### src/rtl/perceptron_train_ctrl.sv
// Perceptron training controller: holds a small sample store and runs the
// perceptron learning rule over it, epoch by epoch, until convergence or the epoch limit.
module perceptron_train_ctrl #(
  parameter int N_SAMPLES  = 3,
  parameter int DIM        = 2,
  parameter int MAX_EPOCHS = 15
) (
  input  logic        clk,
  input  logic        rst_n,
  input  logic        wr_en,
  input  logic [3:0]  wr_addr,
  input  logic [8:0]  wr_data,
  input  logic [15:0] w_init,
  input  logic        start,
  output logic        busy,
  output logic        done,
  output logic        converged,
  output logic [3:0]  epoch,
  output logic [15:0] w_out,
  output logic        act_out
);

  localparam logic [2:0] S_IDLE      = 3'd0;
  localparam logic [2:0] S_MAC       = 3'd1;
  localparam logic [2:0] S_ACT       = 3'd2;
  localparam logic [2:0] S_UPD       = 3'd3;
  localparam logic [2:0] S_EPOCH_END = 3'd4;
  localparam logic [2:0] S_DONE      = 3'd5;

  localparam logic [3:0] ADDR_LAST = 4'(N_SAMPLES - 1);
  localparam logic [3:0] EPOCH_LIM = 4'(MAX_EPOCHS);
  localparam logic       D_LAST    = 1'(DIM - 1);

  logic [2:0]         state;
  logic [8:0]         samp_mem [16];
  logic signed [7:0]  w0, w1;
  logic signed [15:0] acc;
  logic [3:0]         err_cnt;
  logic [3:0]         idx;
  logic               d_sel;
  logic signed [1:0]  delta;

  logic [8:0]         cur;
  logic [3:0]         cur_x0, cur_x1, x_sel;
  logic               cur_y;
  logic signed [7:0]  w_sel;
  logic signed [12:0] prod;
  logic signed [15:0] acc_next;
  logic               act;
  logic signed [1:0]  delta_next;

  // Adds delta*x to a weight and clamps to the signed 8-bit range.
  function automatic logic [7:0] sat_step(input logic signed [7:0] w,
                                          input logic [3:0] x,
                                          input logic signed [1:0] dl);
    logic signed [9:0] xs;
    logic signed [9:0] s;
    logic [7:0]        r;
    xs = $signed({6'd0, x});
    s  = $signed({{2{w[7]}}, w});
    if (dl == 2'sb01)
      s = s + xs;
    else if (dl == 2'sb11)
      s = s - xs;
    if (s > 10'sd127)
      r = 8'h7F;
    else if (s < -10'sd128)
      r = 8'h80;
    else
      r = s[7:0];
    return r;
  endfunction

  assign cur        = samp_mem[idx];
  assign cur_x0     = cur[3:0];
  assign cur_x1     = cur[7:4];
  assign cur_y      = cur[8];
  assign x_sel      = d_sel ? cur_x1 : cur_x0;
  assign w_sel      = d_sel ? w1 : w0;
  assign prod       = $signed({1'b0, x_sel}) * w_sel;
  assign acc_next   = acc + $signed({{3{prod[12]}}, prod});
  assign act        = (acc > 16'sd0);
  assign delta_next = $signed({1'b0, cur_y}) - $signed({1'b0, act});

  assign busy  = (state != S_IDLE);
  assign done  = (state == S_DONE);
  assign w_out = {w1, w0};

  // The store only accepts writes while idle so a run always sees stable samples.
  always_ff @(posedge clk or negedge rst_n) begin
    if (!rst_n) begin
      for (int i = 0; i < 16; i++)
        samp_mem[i] <= '0;
    end else if (state == S_IDLE && wr_en && wr_addr <= ADDR_LAST) begin
      samp_mem[wr_addr] <= wr_data;
    end
  end

  always_ff @(posedge clk or negedge rst_n) begin
    if (!rst_n) begin
      state     <= S_IDLE;
      w0        <= '0;
      w1        <= '0;
      acc       <= '0;
      err_cnt   <= '0;
      idx       <= '0;
      d_sel     <= 1'b0;
      delta     <= '0;
      epoch     <= '0;
      converged <= 1'b0;
      act_out   <= 1'b0;
    end else begin
      case (state)
        S_IDLE: begin
          if (start) begin
            w0        <= w_init[7:0];
            w1        <= w_init[15:8];
            idx       <= '0;
            err_cnt   <= '0;
            epoch     <= '0;
            converged <= 1'b0;
            acc       <= '0;
            d_sel     <= 1'b0;
            state     <= S_MAC;
          end
        end
        S_MAC: begin
          acc <= acc_next;
          if (d_sel == D_LAST) begin
            d_sel <= 1'b0;
            state <= S_ACT;
          end else begin
            d_sel <= d_sel + 1'b1;
          end
        end
        S_ACT: begin
          act_out <= act;
          delta   <= delta_next;
          state   <= S_UPD;
        end
        S_UPD: begin
          w0 <= sat_step(w0, cur_x0, delta);
          w1 <= sat_step(w1, cur_x1, delta);
          if (delta != 2'sd0 && err_cnt != 4'hF)
            err_cnt <= err_cnt + 4'd1;
          if (idx == ADDR_LAST) begin
            state <= S_EPOCH_END;
          end else begin
            idx   <= idx + 4'd1;
            acc   <= '0;
            d_sel <= 1'b0;
            state <= S_MAC;
          end
        end
        // An error-free epoch ends the run; otherwise retry until the limit.
        S_EPOCH_END: begin
          epoch <= epoch + 4'd1;
          if (err_cnt == 4'd0) begin
            converged <= 1'b1;
            state     <= S_DONE;
          end else if (epoch + 4'd1 == EPOCH_LIM) begin
            converged <= 1'b0;
            state     <= S_DONE;
          end else begin
            err_cnt <= '0;
            idx     <= '0;
            acc     <= '0;
            d_sel   <= 1'b0;
            state   <= S_MAC;
          end
        end
        S_DONE: begin
          state <= S_IDLE;
        end
        default: begin
          state <= S_IDLE;
        end
      endcase
    end
  end

endmodule

### config.mk
export PLATFORM = ihp-sg13g2
export DESIGN_NAME = perceptron_train_ctrl
export DESIGN_NICKNAME = d
export VERILOG_FILES = /design/src/rtl/perceptron_train_ctrl.sv
export SDC_FILE = /design/constraint.sdc
export NUM_CORES = 1
export LEC_CHECK = 0
export BUFFER_PORTS_ARGS = -buffer_cell sg13g2_buf_2
export CAP_MARGIN = 20
export CORE_MARGIN = 22
export CORE_UTILIZATION = 45
export CTS_CLUSTER_DIAMETER = 80
export CTS_CLUSTER_SIZE = 8
export DETAILED_ROUTE_END_ITERATION = 8
export MAX_ROUTING_LAYER = Metal4
export PLACE_DENSITY = 0.65
export SYNTH_ARGS = -nofsm -noshare
export SYNTH_HDL_FRONTEND = slang
export SYNTH_SLANG_ARGS = --single-unit
### constraint.sdc
create_clock -name clk -period 3.6 [get_ports clk]
set_input_delay 0.72 -clock clk [delete_from_list [all_inputs] [get_ports clk]]
set_output_delay 0.72 -clock clk [all_outputs]
set_load 0.02 [all_outputs]
Word-level counts from Yosys, hierarchy flattened
Index checks and enable logic that the tools add are counted.
{ "totals": {"regBits": 196, "latch_bits": 0, "ram_bits": 0, "romBits": 0, "in_bits": 33, "output_inout_bits": 24, "n_memories": 0} }
{ "classes": {"n_addsub": 10, "multipliers": 1, "div": 0, "order_cmp": 9, "n_eq_ne": 17, "shifts": 0, "mux": 50, "bitwise_logic": 2, "reduce_logical": 19} }
{ "op_table": {"columns": ["op", "n"], "rows": [
  ["bitwise mux 144 bit", 1],
  ["2-to-1 mux 16 bit", 4],
  ["case mux 16 bit (4 select lines)", 1],
  ["2-to-1 mux 10 bit", 6],
  ["2-to-1 mux 8 bit", 7],
  ["binary-select mux 9 bit (select 4 bit)", 1],
  ["demux 9 bit (select 4 bit)", 1],
  ["case mux 8 bit (2 select lines)", 2],
  ["2-to-1 mux 9 bit", 3],
  ["2-to-1 mux 4 bit", 6],
  ["case mux 4 bit (3 select lines)", 2],
  ["greater-than comparator 10 x 8 -> 1 bit (second input constant)", 2],
  ["< comparator 10 x 8 -> 1 bit (second input constant)", 2],
  ["adder 8 x 5 -> 9 bit", 2],
  ["subtractor 8 x 5 -> 9 bit", 2],
  ["adder 16 x 13 -> 16 bit", 1],
  ["greater-than comparator 16 x 1 -> 1 bit (second input constant)", 1],
  ["2-to-1 mux 3 bit", 5],
  ["case mux 3 bit (5 select lines)", 1],
  ["AND reduction 5 bit", 3],
  ["multiplier 5 x 8 -> 13 bit", 1],
  ["adder 4 x 1 -> 4 bit (second input constant)", 3],
  ["inequality test 2 bit (second input constant)", 6],
  [">= comparator 5 bit (second input constant)", 2],
  ["other kinds (26)", 43]
]} }

Depth between registers and ports, before layout
Gate-level depths: netlist of run 1.
{ "logic_depth": {"depth_word": 12, "mapped_depth": 25} }

Worst setup path after synthesis of run 1
No wires, ideal clock.
{ "synth_path": {"path_kind": "register to register", "from": "reg idx[1]", "to": "reg acc[15]", "t_arrival_ns": 2.789, "required_ns": 3.475, "slack_ns": 0.686, "path_stages_with_launch": 23, "cell_sequence": "dfrbpq_1 buf_16 mux2_1 mux4_1 buf_8 and3_2 xnor2_1 xnor2_1 xnor2_1 nand2b_1 a221oi_1 a21oi_2 a21o_1 buf_4 a22oi_1 nand4_1 nand3_1 buf_4 a221oi_1 nand3b_1 mux2_1 a21o_1 nand3_1"} }
{ "synth_via": {"elab_chain_len": 8, "elab_cells_between_ends": 11, "classes_between": "add/sub: 1; mul: 1; eq/ne: 2; mux: 5; bitwise: 1; reduce/logical: 1"} }
{ "synth_lines": {"columns": ["item", "line", "source"], "rows": [
  ["start, declared", "39", "logic [3:0] idx;"],
  ["start signal, assigned", "149", "idx <= idx + 4'd1;"],
  ["NOT 4 -> 5 bit (not written as such)", "74", "assign cur = samp_mem[idx];"],
  ["binary-select mux 9 bit (select 4 bit)", "74", null],
  ["2-to-1 mux 9 bit (not written as such) (2 in a row)", "74", null],
  ["2-to-1 mux 4 bit", "78", "assign x_sel = d_sel ? cur_x1 : cur_x0;"],
  ["multiplier 5 x 8 -> 13 bit", "80", "assign prod = $signed({1'b0, x_sel}) * w_sel;"],
  ["adder 16 x 13 -> 16 bit", "81", "assign acc_next = acc + $signed({{3{prod[12]}}, prod});"],
  ["case mux 16 bit (4 select lines)", "113", "case (state)"],
  ["end signal, assigned", "128", "acc <= acc_next;"],
  ["end, declared", "37", "logic signed [15:0] acc;"]
]} }
Parallel ways exist; a longest one is shown, timed or not. The select of a mux whose other input is x is not followed.
A chain may end at the register's enable or synchronous reset.

Worst setup path in the final report of run 1
{ "layout_path": {"from": "reg idx[0]", "to": "reg acc[15]"} }
Same word-level chain as after synthesis.

==> flow_metrics.py, run 1 <==
metrics = {
    "logic_synthesis": {
        "synthesis.area_sq_um": 13870,
        "yosys_warnings": 1,
        "synth.avg_cell_area_sq_um": 12.60,
        "synthesis.nets": 1134,
        "synth_cell_types": 37,
        "synth_seq_area_share_pct": 27.90,
        "synthCells": 1101,
        "synth-seq-cells": 79,
    },
    "detailed_routing": {
        "viasPerCell": 6.776,
        "wl_per_cell_um": 26.42,
        "vias": 7833,
        "dr.pass1.iters": 5,
        "drc_errors": 0,
        "ant_nets": 0,
        "drt-total-wl_um": 30540,
        "drt-initial-drc-count": 497,
    },
    "cts": {
        "cts_max_path_buffers": 2,
        "cts_num_sinks": 79,
        "clk_latency_ps": 300,
        "clk_pin_slew_worst_paths_ps": 30,
        "cts-root-buf": "buf_8",
        "cts_max_level": 4,
        "cts_inserted_buffers": 17,
        "cts_tree": "built",
        "cts_resized": 0,
    },
    "grt": {
        "grt_pass1_vias": 7493,
        "antenna_found_initial": 0,
        "grt_overflow": 0,
        "grt_first_pass_wirelength_um": 48070,
        "groute.usage.overall_pct": 11.76,
        "grt_max_degree": 17,
    },
    "placement": {
        "place_hpwl_um": 24720,
        "place.gp.congestion": 0.6264,
        "dp_worst_setup_slack_ps": 256.5,
        "io_buffers": 56,
        "dpl_cell_area_sq_um": 13990,
    },
    "floorplan": {
        "rows": 46,
        "taps": 0,
        "io_pins": 57,
        "core_area_sq_um": 30460,
        "die_area_sq_um": 48220,
        "initial_utilization_pct": 45.54,
        "die_y_um": 219.6,
        "fp.dieW_um": 219.6,
    },
    "timing": {
        "skew_ps": 10.87,
        "setup_ws_ps": 227.8,
        "holdWs_ps": 303.1,
        "hold_viol_final": 0,
        "max_freq_ghz": 0.2965,
        "setup-violations-final": 0,
        "drv_fanout": 1,
        "tightest_slew_ps": 446.6,
        "layout_min_cycle_time_ps": 3372,
        "drv_slew": 0,
        "relSlewSlack_pct": 82.19,
        "period_share_pct": 93.67,
    },
    "critical_path": {
        "reg2reg_from": "idx[0]$_DFFE_PN0P_",
        "cpMostUsedCell": "a221oi_1",
        "worstPathArrival_ps": 3560,
        "reg2reg_depth": 19,
        "cpPeakStageDelay_ps": 310,
        "critical_path_class": "register to register",
        "cp-start-kind": "register",
        "crit_required_ps": 3790,
        "path_cells": "buf_1 > mux4_1 > and2_1 > nand2_1 > xor2_1 > xnor2_1 > a221oi_1 > a22oi_1 > xnor2_1 > buf_2 > a221oi_1 > a21oi_1 > nand4_1 > nand3_1 > a221oi_1 > nand3b_1 > mux2_1 > a21o_1 > nand3_1",
        "worstSetupStartpoint": "idx[0]$_DFFE_PN0P_",
        "end_kind": "register",
        "crit_slowest_cell": "dfrbpq_1",
        "cp_max_fo": 8,
    },
    "power": {
        "combPwrFrac_pct": 50.2,
        "switching_share_pct": 40.21,
        "p_leak_nw": 1043,
        "p_int_mw": 3.267,
        "p_seq_share_pct": 32.0,
        "pwr-share-clk_pct": 17.8,
        "p_sw_mw": 2.198,
        "ir_drop_v": 0.01114,
        "powerDensity_nw_per_um2": 369.1,
    },
    "finish": {
        "final_layout_size_suffix_gt1_share_pct": 8.131,
        "antenna_cells": 0,
        "postLayoutCoreUtil_pct": 48.61,
        "final_cell_area_sq_um": 14810,
        "area_delta_synth_final_pct": 6.734,
        "final_nets": 1190,
    },
    "hold_path": {
        "min_path_cells": 2,
        "min_from": "converged$_DFFE_PN0P_",
        "hold_class": "register to register",
    },
    "outcome": {
        "outcome": "complete, but fails checks",
        "failed_checks": "max-fanout violations",
    },
    "job": {
        "maxCapViolCount": 0,
    },
}
cells in the final DEF, fill, tap and decap left out, types with 13 or more instances in the layout:
cell type / instances
a21o_1: 27
dfrbpq_1: 79
o21ai_1: 120
nand3_1: 50
mux2_1: 44
xor2_1: 13
or2_1: 16
a221oi_1: 21
xnor2_1: 61
nor2b_1: 19
a22oi_1: 29
buf_1: 80
buf_16: 16
buf_2: 59
nand2_1: 134
nand2b_1: 18
nor2_1: 86
inv_1: 42
and2_1: 37
nand4_1: 13
nor3_1: 43
a21oi_1: 106
Yosys cell counts:
master    instances  area, sq um
a221oi_1         21        304.8
nor2_1           86        624.2
and3_2            6        76.20
and3_1            7        88.91
a22oi_1          29        314.6
or3_1             3        38.10
dfrbpq_1         79         3870
buf_4             4        58.06
mux4_1            1        38.10
or4_1             1        14.52
xnor2_1          61        885.4
and2_1           37        335.7
nor4_1            5        54.43
buf_8             7        165.1
nor2b_1          19        172.4
a21oi_2           1        14.52
nand4_1          13        141.5
buf_2            12        108.9
nor2_2            2        21.77
o21ai_1         120         1089
nor4_2            1        21.77
nor3_2            2        32.66
nand2_2           4        43.55
nand2b_1         18        163.3
nand3_1          50        453.6
nor2b_2           1        12.70
buf_1            79        573.4
mux2_1           44        798.3
xor2_1           13        188.7
buf_16            1        45.36
nor3_1           43        390.1
a21o_1           27        342.9
inv_1            41        223.2
nand3b_1          7        88.91
or2_1            16        145.2
nand2_1         134        972.5
a21oi_1         106        961.6
worst max-delay path: cells and delay by family (launching register included):
family | cells | cell delay, ps
multiplexers | 2 | 470
buffers and inverters | 2 | 320
AO/OA/AOI/OAI | 6 | 920
XOR/XNOR | 3 | 420
flip-flops | 1 | 310
AND/OR/NAND/NOR | 6 | 810
through the flow:
step / TNS (ps) / cells / total power, mW
CTS: 0 / 1148 / 5.433
global route: -19.41 / 1156 / 5.848
floorplan: 0 / 1101 / 3.887
finish: 0 / 1156 / 5.466
detailed placement: 0 / 1130 / 4.441
global placement: 0 / 1130 / 4.419
layer usage:
metal / GRT usage (%) / vias up / wire length [um]
Metal1: - / 3957 / -
Metal4: 0.1748 / 0 / 1695
Metal2: 21.01 / 3609 / 15230
Metal3: 13.56 / 267 / 13620
Metal5: - / - / 0
kinds of logic (layout without fill, tap and decap cells):
family | Yosys count | in the layout | synth area share [%]
flops | 79 | 79 | 27.90
xor+xnor | 74 | 74 | 7.742
buf+inv | 144 | 199 | 8.462
mux | 45 | 45 | 6.029
simple gates | 455 | 455 | 28.05
compound gates | 304 | 304 | 21.82
sequential cells by signal (all words and copies together), names as in the netlist, 2 cells and up:
register / cells
samp_mem: 27
acc: 16
w0: 8
w1: 8
epoch: 4
err_cnt: 4
idx: 4
state: 3
delta: 2
worst paths after layout:
check | end | slack, ps
max | acc[15]$_DFFE_PN0P_ | 230
min | converged$_DFFE_PN0P_ | 300
max reg2reg | acc[15]$_DFFE_PN0P_ | 230
min reg2reg | converged$_DFFE_PN0P_ | 300
max in group asynchronous | acc[9]$_DFFE_PN0P_ | 2230
min in group asynchronous | epoch[3]$_DFFE_PN0P_ | 600
final cells by class:
cell class                 instances  area [sq um]
clock buffer                      17         749.3
clock inverter                     1         5.443
fill                            1872         15650
inverter                          41         223.2
multi-input combinational        878          8831
sequential                        79          3870
timing repair buffer             140          1130
power by group through the flow:
stage,logic [mW],clock network [mW],registers (mW)
2_1_floorplan,2.21,0,1.67
3_3_place_gp,2.66,0,1.76
3_5_place_dp,2.68,0,1.76
4_1_cts,2.69,0.989,1.75
5_1_grt,3.04,1.02,1.78
6_report,2.74,0.975,1.75
timing repair:
item	CTS	global route
hold buffers	0	0
setup buffers	0	8
endpoints found under the setup margin	0	3
Power figures use the tool's default switching activity.
==> run 2, diff against run 1 <==
Settings changed: ABC_AREA from default to 1, CORE_ASPECT_RATIO from default to 1.5, PLACE_DENSITY 0.65 to 0.67.
==> flow_metrics.py, run 2 <==
metrics = {
    "cts": {
        "clk_pin_slew_worst_paths_ps": 30,
        "cts_max_path_buffers": 2,
        "cts_tree": "built",
        "cts_num_sinks": 79,
        "cts_inserted_buffers": 17,
        "cts_max_level": 4,
        "cts-root-buf": "buf_8",
        "cts_resized": 0,
        "clk_latency_ps": 300,
    },
    "logic_synthesis": {
        "yosys.area.top_type": "dfrbpq_1",
        "netlist_top_cells_area": "dfrbpq_1 33%, nand2_1 12%, o21ai_1 8.5%, xnor2_1 6.1%, inv_1 6.1%",
        "synth_cell_types": 34,
        "netlist_top_cells_count": "199 x nand2_1, 130 x inv_1, 108 x o21ai_1",
        "synthesis.nets": 994,
        "yosysMostFrequentCell": "nand2_1",
        "synth_seq_area_share_pct": 33.43,
        "synthCells": 961,
        "synthFlopType": "dfrbpq_1",
        "yosys_warnings": 1,
        "synth-seq-cells": 79,
        "yosysTopAreaCellShare_pct": 33.43,
        "synthesis.area_sq_um": 11580,
        "synth.avg_cell_area_sq_um": 12.05,
    },
    "timing": {
        "relSlewSlack_pct": 84.38,
        "setup-violations-final": 0,
        "period_share_pct": 88.34,
        "drv_slew": 0,
        "drv_fanout": 1,
        "setup_tns_ps": 0,
        "hold_viol_final": 0,
        "skew_ps": 26.62,
        "layout_min_cycle_time_ps": 3180,
        "max_freq_ghz": 0.3144,
        "rsz0062_at_grt": "false",
        "tightest_slew_ps": 391.6,
    },
    "finish": {
        "top_register": "samp_mem",
        "final_common_cell": "nand2_1",
        "area_delta_synth_final_pct": 10.89,
        "antenna_cells": 0,
        "largest_reg_flops": 27,
        "final_layout_size_suffix_gt1_share_pct": 13.85,
        "layout_common_cells": "199 x nand2_1, 131 x inv_1, 108 x o21ai_1, 79 x dfrbpq_1, 67 x nor2_1",
        "top_regs": "samp_mem x27, acc x16",
        "final_nets": 1081,
    },
    "critical_path": {
        "cp_max_fo": 7,
        "reg2reg_depth": 33,
        "crit_required_ps": 3790,
        "cpPeakStageDelay_ps": 270,
        "cp-start-kind": "register",
        "end_kind": "register",
        "reg2reg_from": "idx[0]$_DFFE_PN0P_",
        "r2r-end": "acc[14]$_DFFE_PN0P_",
        "cpMostUsedCell": "nand2_2",
        "crit_slowest_cell": "o21ai_1",
        "regToRegSetupSlack_ps": 420,
        "worstPathArrival_ps": 3370,
        "critical_path_class": "register to register",
    },
    "detailed_routing": {
        "wl_metal4_um": 1463,
        "dr.pass1.iters": 4,
        "wl_metal2_um": 14620,
        "vias": 6458,
        "drc_errors": 0,
        "drt-initial-drc-count": 403,
        "dr_wl_metal3_um": 9410,
        "wl_per_cell_um": 24.35,
        "viasPerCell": 6.168,
        "ant_nets": 0,
        "drt-total-wl_um": 25490,
    },
    "grt": {
        "grt_pass1_vias": 6050,
        "grt_overflow": 0,
        "antenna_found_initial": 0,
        "groute.usage.overall_pct": 11.53,
        "grt_first_pass_wirelength_um": 39790,
        "grt_max_degree": 17,
    },
    "placement": {
        "io_buffers": 56,
        "place_hpwl_um": 21090,
        "place.gp.congestion": 0.6467,
    },
    "floorplan": {
        "io_pins": 57,
        "taps": 0,
        "fp.dieW_um": 175.0,
        "die_y_um": 240.4,
        "rows": 51,
        "core_area_sq_um": 25170,
        "initial_utilization_pct": 45.99,
        "die_area_sq_um": 42070,
    },
    "hold_path": {
        "hold_class": "register to register",
        "min_path_cells": 2,
        "min_from": "samp_mem[128]$_DFFE_PN0P_",
        "min_to": "samp_mem[128]$_DFFE_PN0P_",
    },
    "outcome": {
        "outcome": "complete, but fails checks",
        "failed_checks": "max-fanout violations",
    },
    "job": {
        "maxCapViolCount": 0,
    },
}
==> run 2: worst max path at each step <==
| stage | endpoint | cells after the start | from |
|---|---|---|---|
| 6_report | acc[14]$_DFFE_PN0P_ | 33 | idx[0]$_DFFE_PN0P_ |
| 3_5_place_dp | acc[14]$_DFFE_PN0P_ | 32 | idx[0]$_DFFE_PN0P_ |
| 4_1_cts | acc[14]$_DFFE_PN0P_ | 32 | idx[2]$_DFFE_PN0P_ |
| 5_1_grt | acc[14]$_DFFE_PN0P_ | 33 | idx[0]$_DFFE_PN0P_ |
| 3_3_place_gp | acc[14]$_DFFE_PN0P_ | 32 | idx[0]$_DFFE_PN0P_ |
| 2_1_floorplan | acc[14]$_DFFE_PN0P_ | 35 | idx[1]$_DFFE_PN0P_ |
==> run 2: metal layers <==
metal | up-vias | part of all wire (%) | track usage, %
Metal1 | 3326 | - | -
Metal2 | 2941 | 57 | 23.64
Metal3 | 191 | 37 | 10.85
Metal4 | 0 | 5.7 | 0.2905
Metal5 | - | 0 | -
==> run 2: area by class of cell <==
type / count / area [sq um]
fillers: 1569 / 12330
multi-input cells: 720 / 6666
flip-flops and latches: 79 / 3870
inverters: 139 / 776.6
repair buffers: 91 / 769.3
clock buffers: 17 / 749.3
clock inverters: 1 / 5.443
==> run 2: logic make-up (layout without fill, tap and decap cells) <==
group | count (synthesis) | count (layout) | share of synthesized area (%)
AOI/OAI and AO/OA | 197 | 197 | 16.39
xor gates and xnor gates | 64 | 64 | 8.025
buffers and inverters | 162 | 248 | 8.981
DFF | 79 | 79 | 33.43
and+or+nand+nor | 459 | 459 | 33.17
==> run 2: through the flow <==
stage          cell area, sq um  hold WS (ps)  instances  utilization, %  setup slack (ps)
2_1_floorplan             11580         267.5        961               -             967.5
3_3_place_gp              12060         279.5       1027           47.92             461.1
3_5_place_dp              12060         282.3       1027           47.92             391.0
4_1_cts                   12820         291.1       1045           50.92             376.7
5_1_grt                   12840         308.7       1047           51.00             46.28
6_report                  12840         290.9       1047           51.00             419.8
==> run 2: repair_timing <==
item	CTS	global route
hold buffers	0	0
setup endpoints to repair	0	2
setup buffers	0	2
==> run 2: worst max-delay path: cells and delay by family, from the launching register on <==
kind            cells  cell delay, ps
flops               1             260
buf+inv             1             180
simple gates       31            2350
compound gates      1             270
Power of run 2 is left out: the tool's default activity adds up to more than one toggle a clock period on the data nets, which glitch-free logic cannot reach.
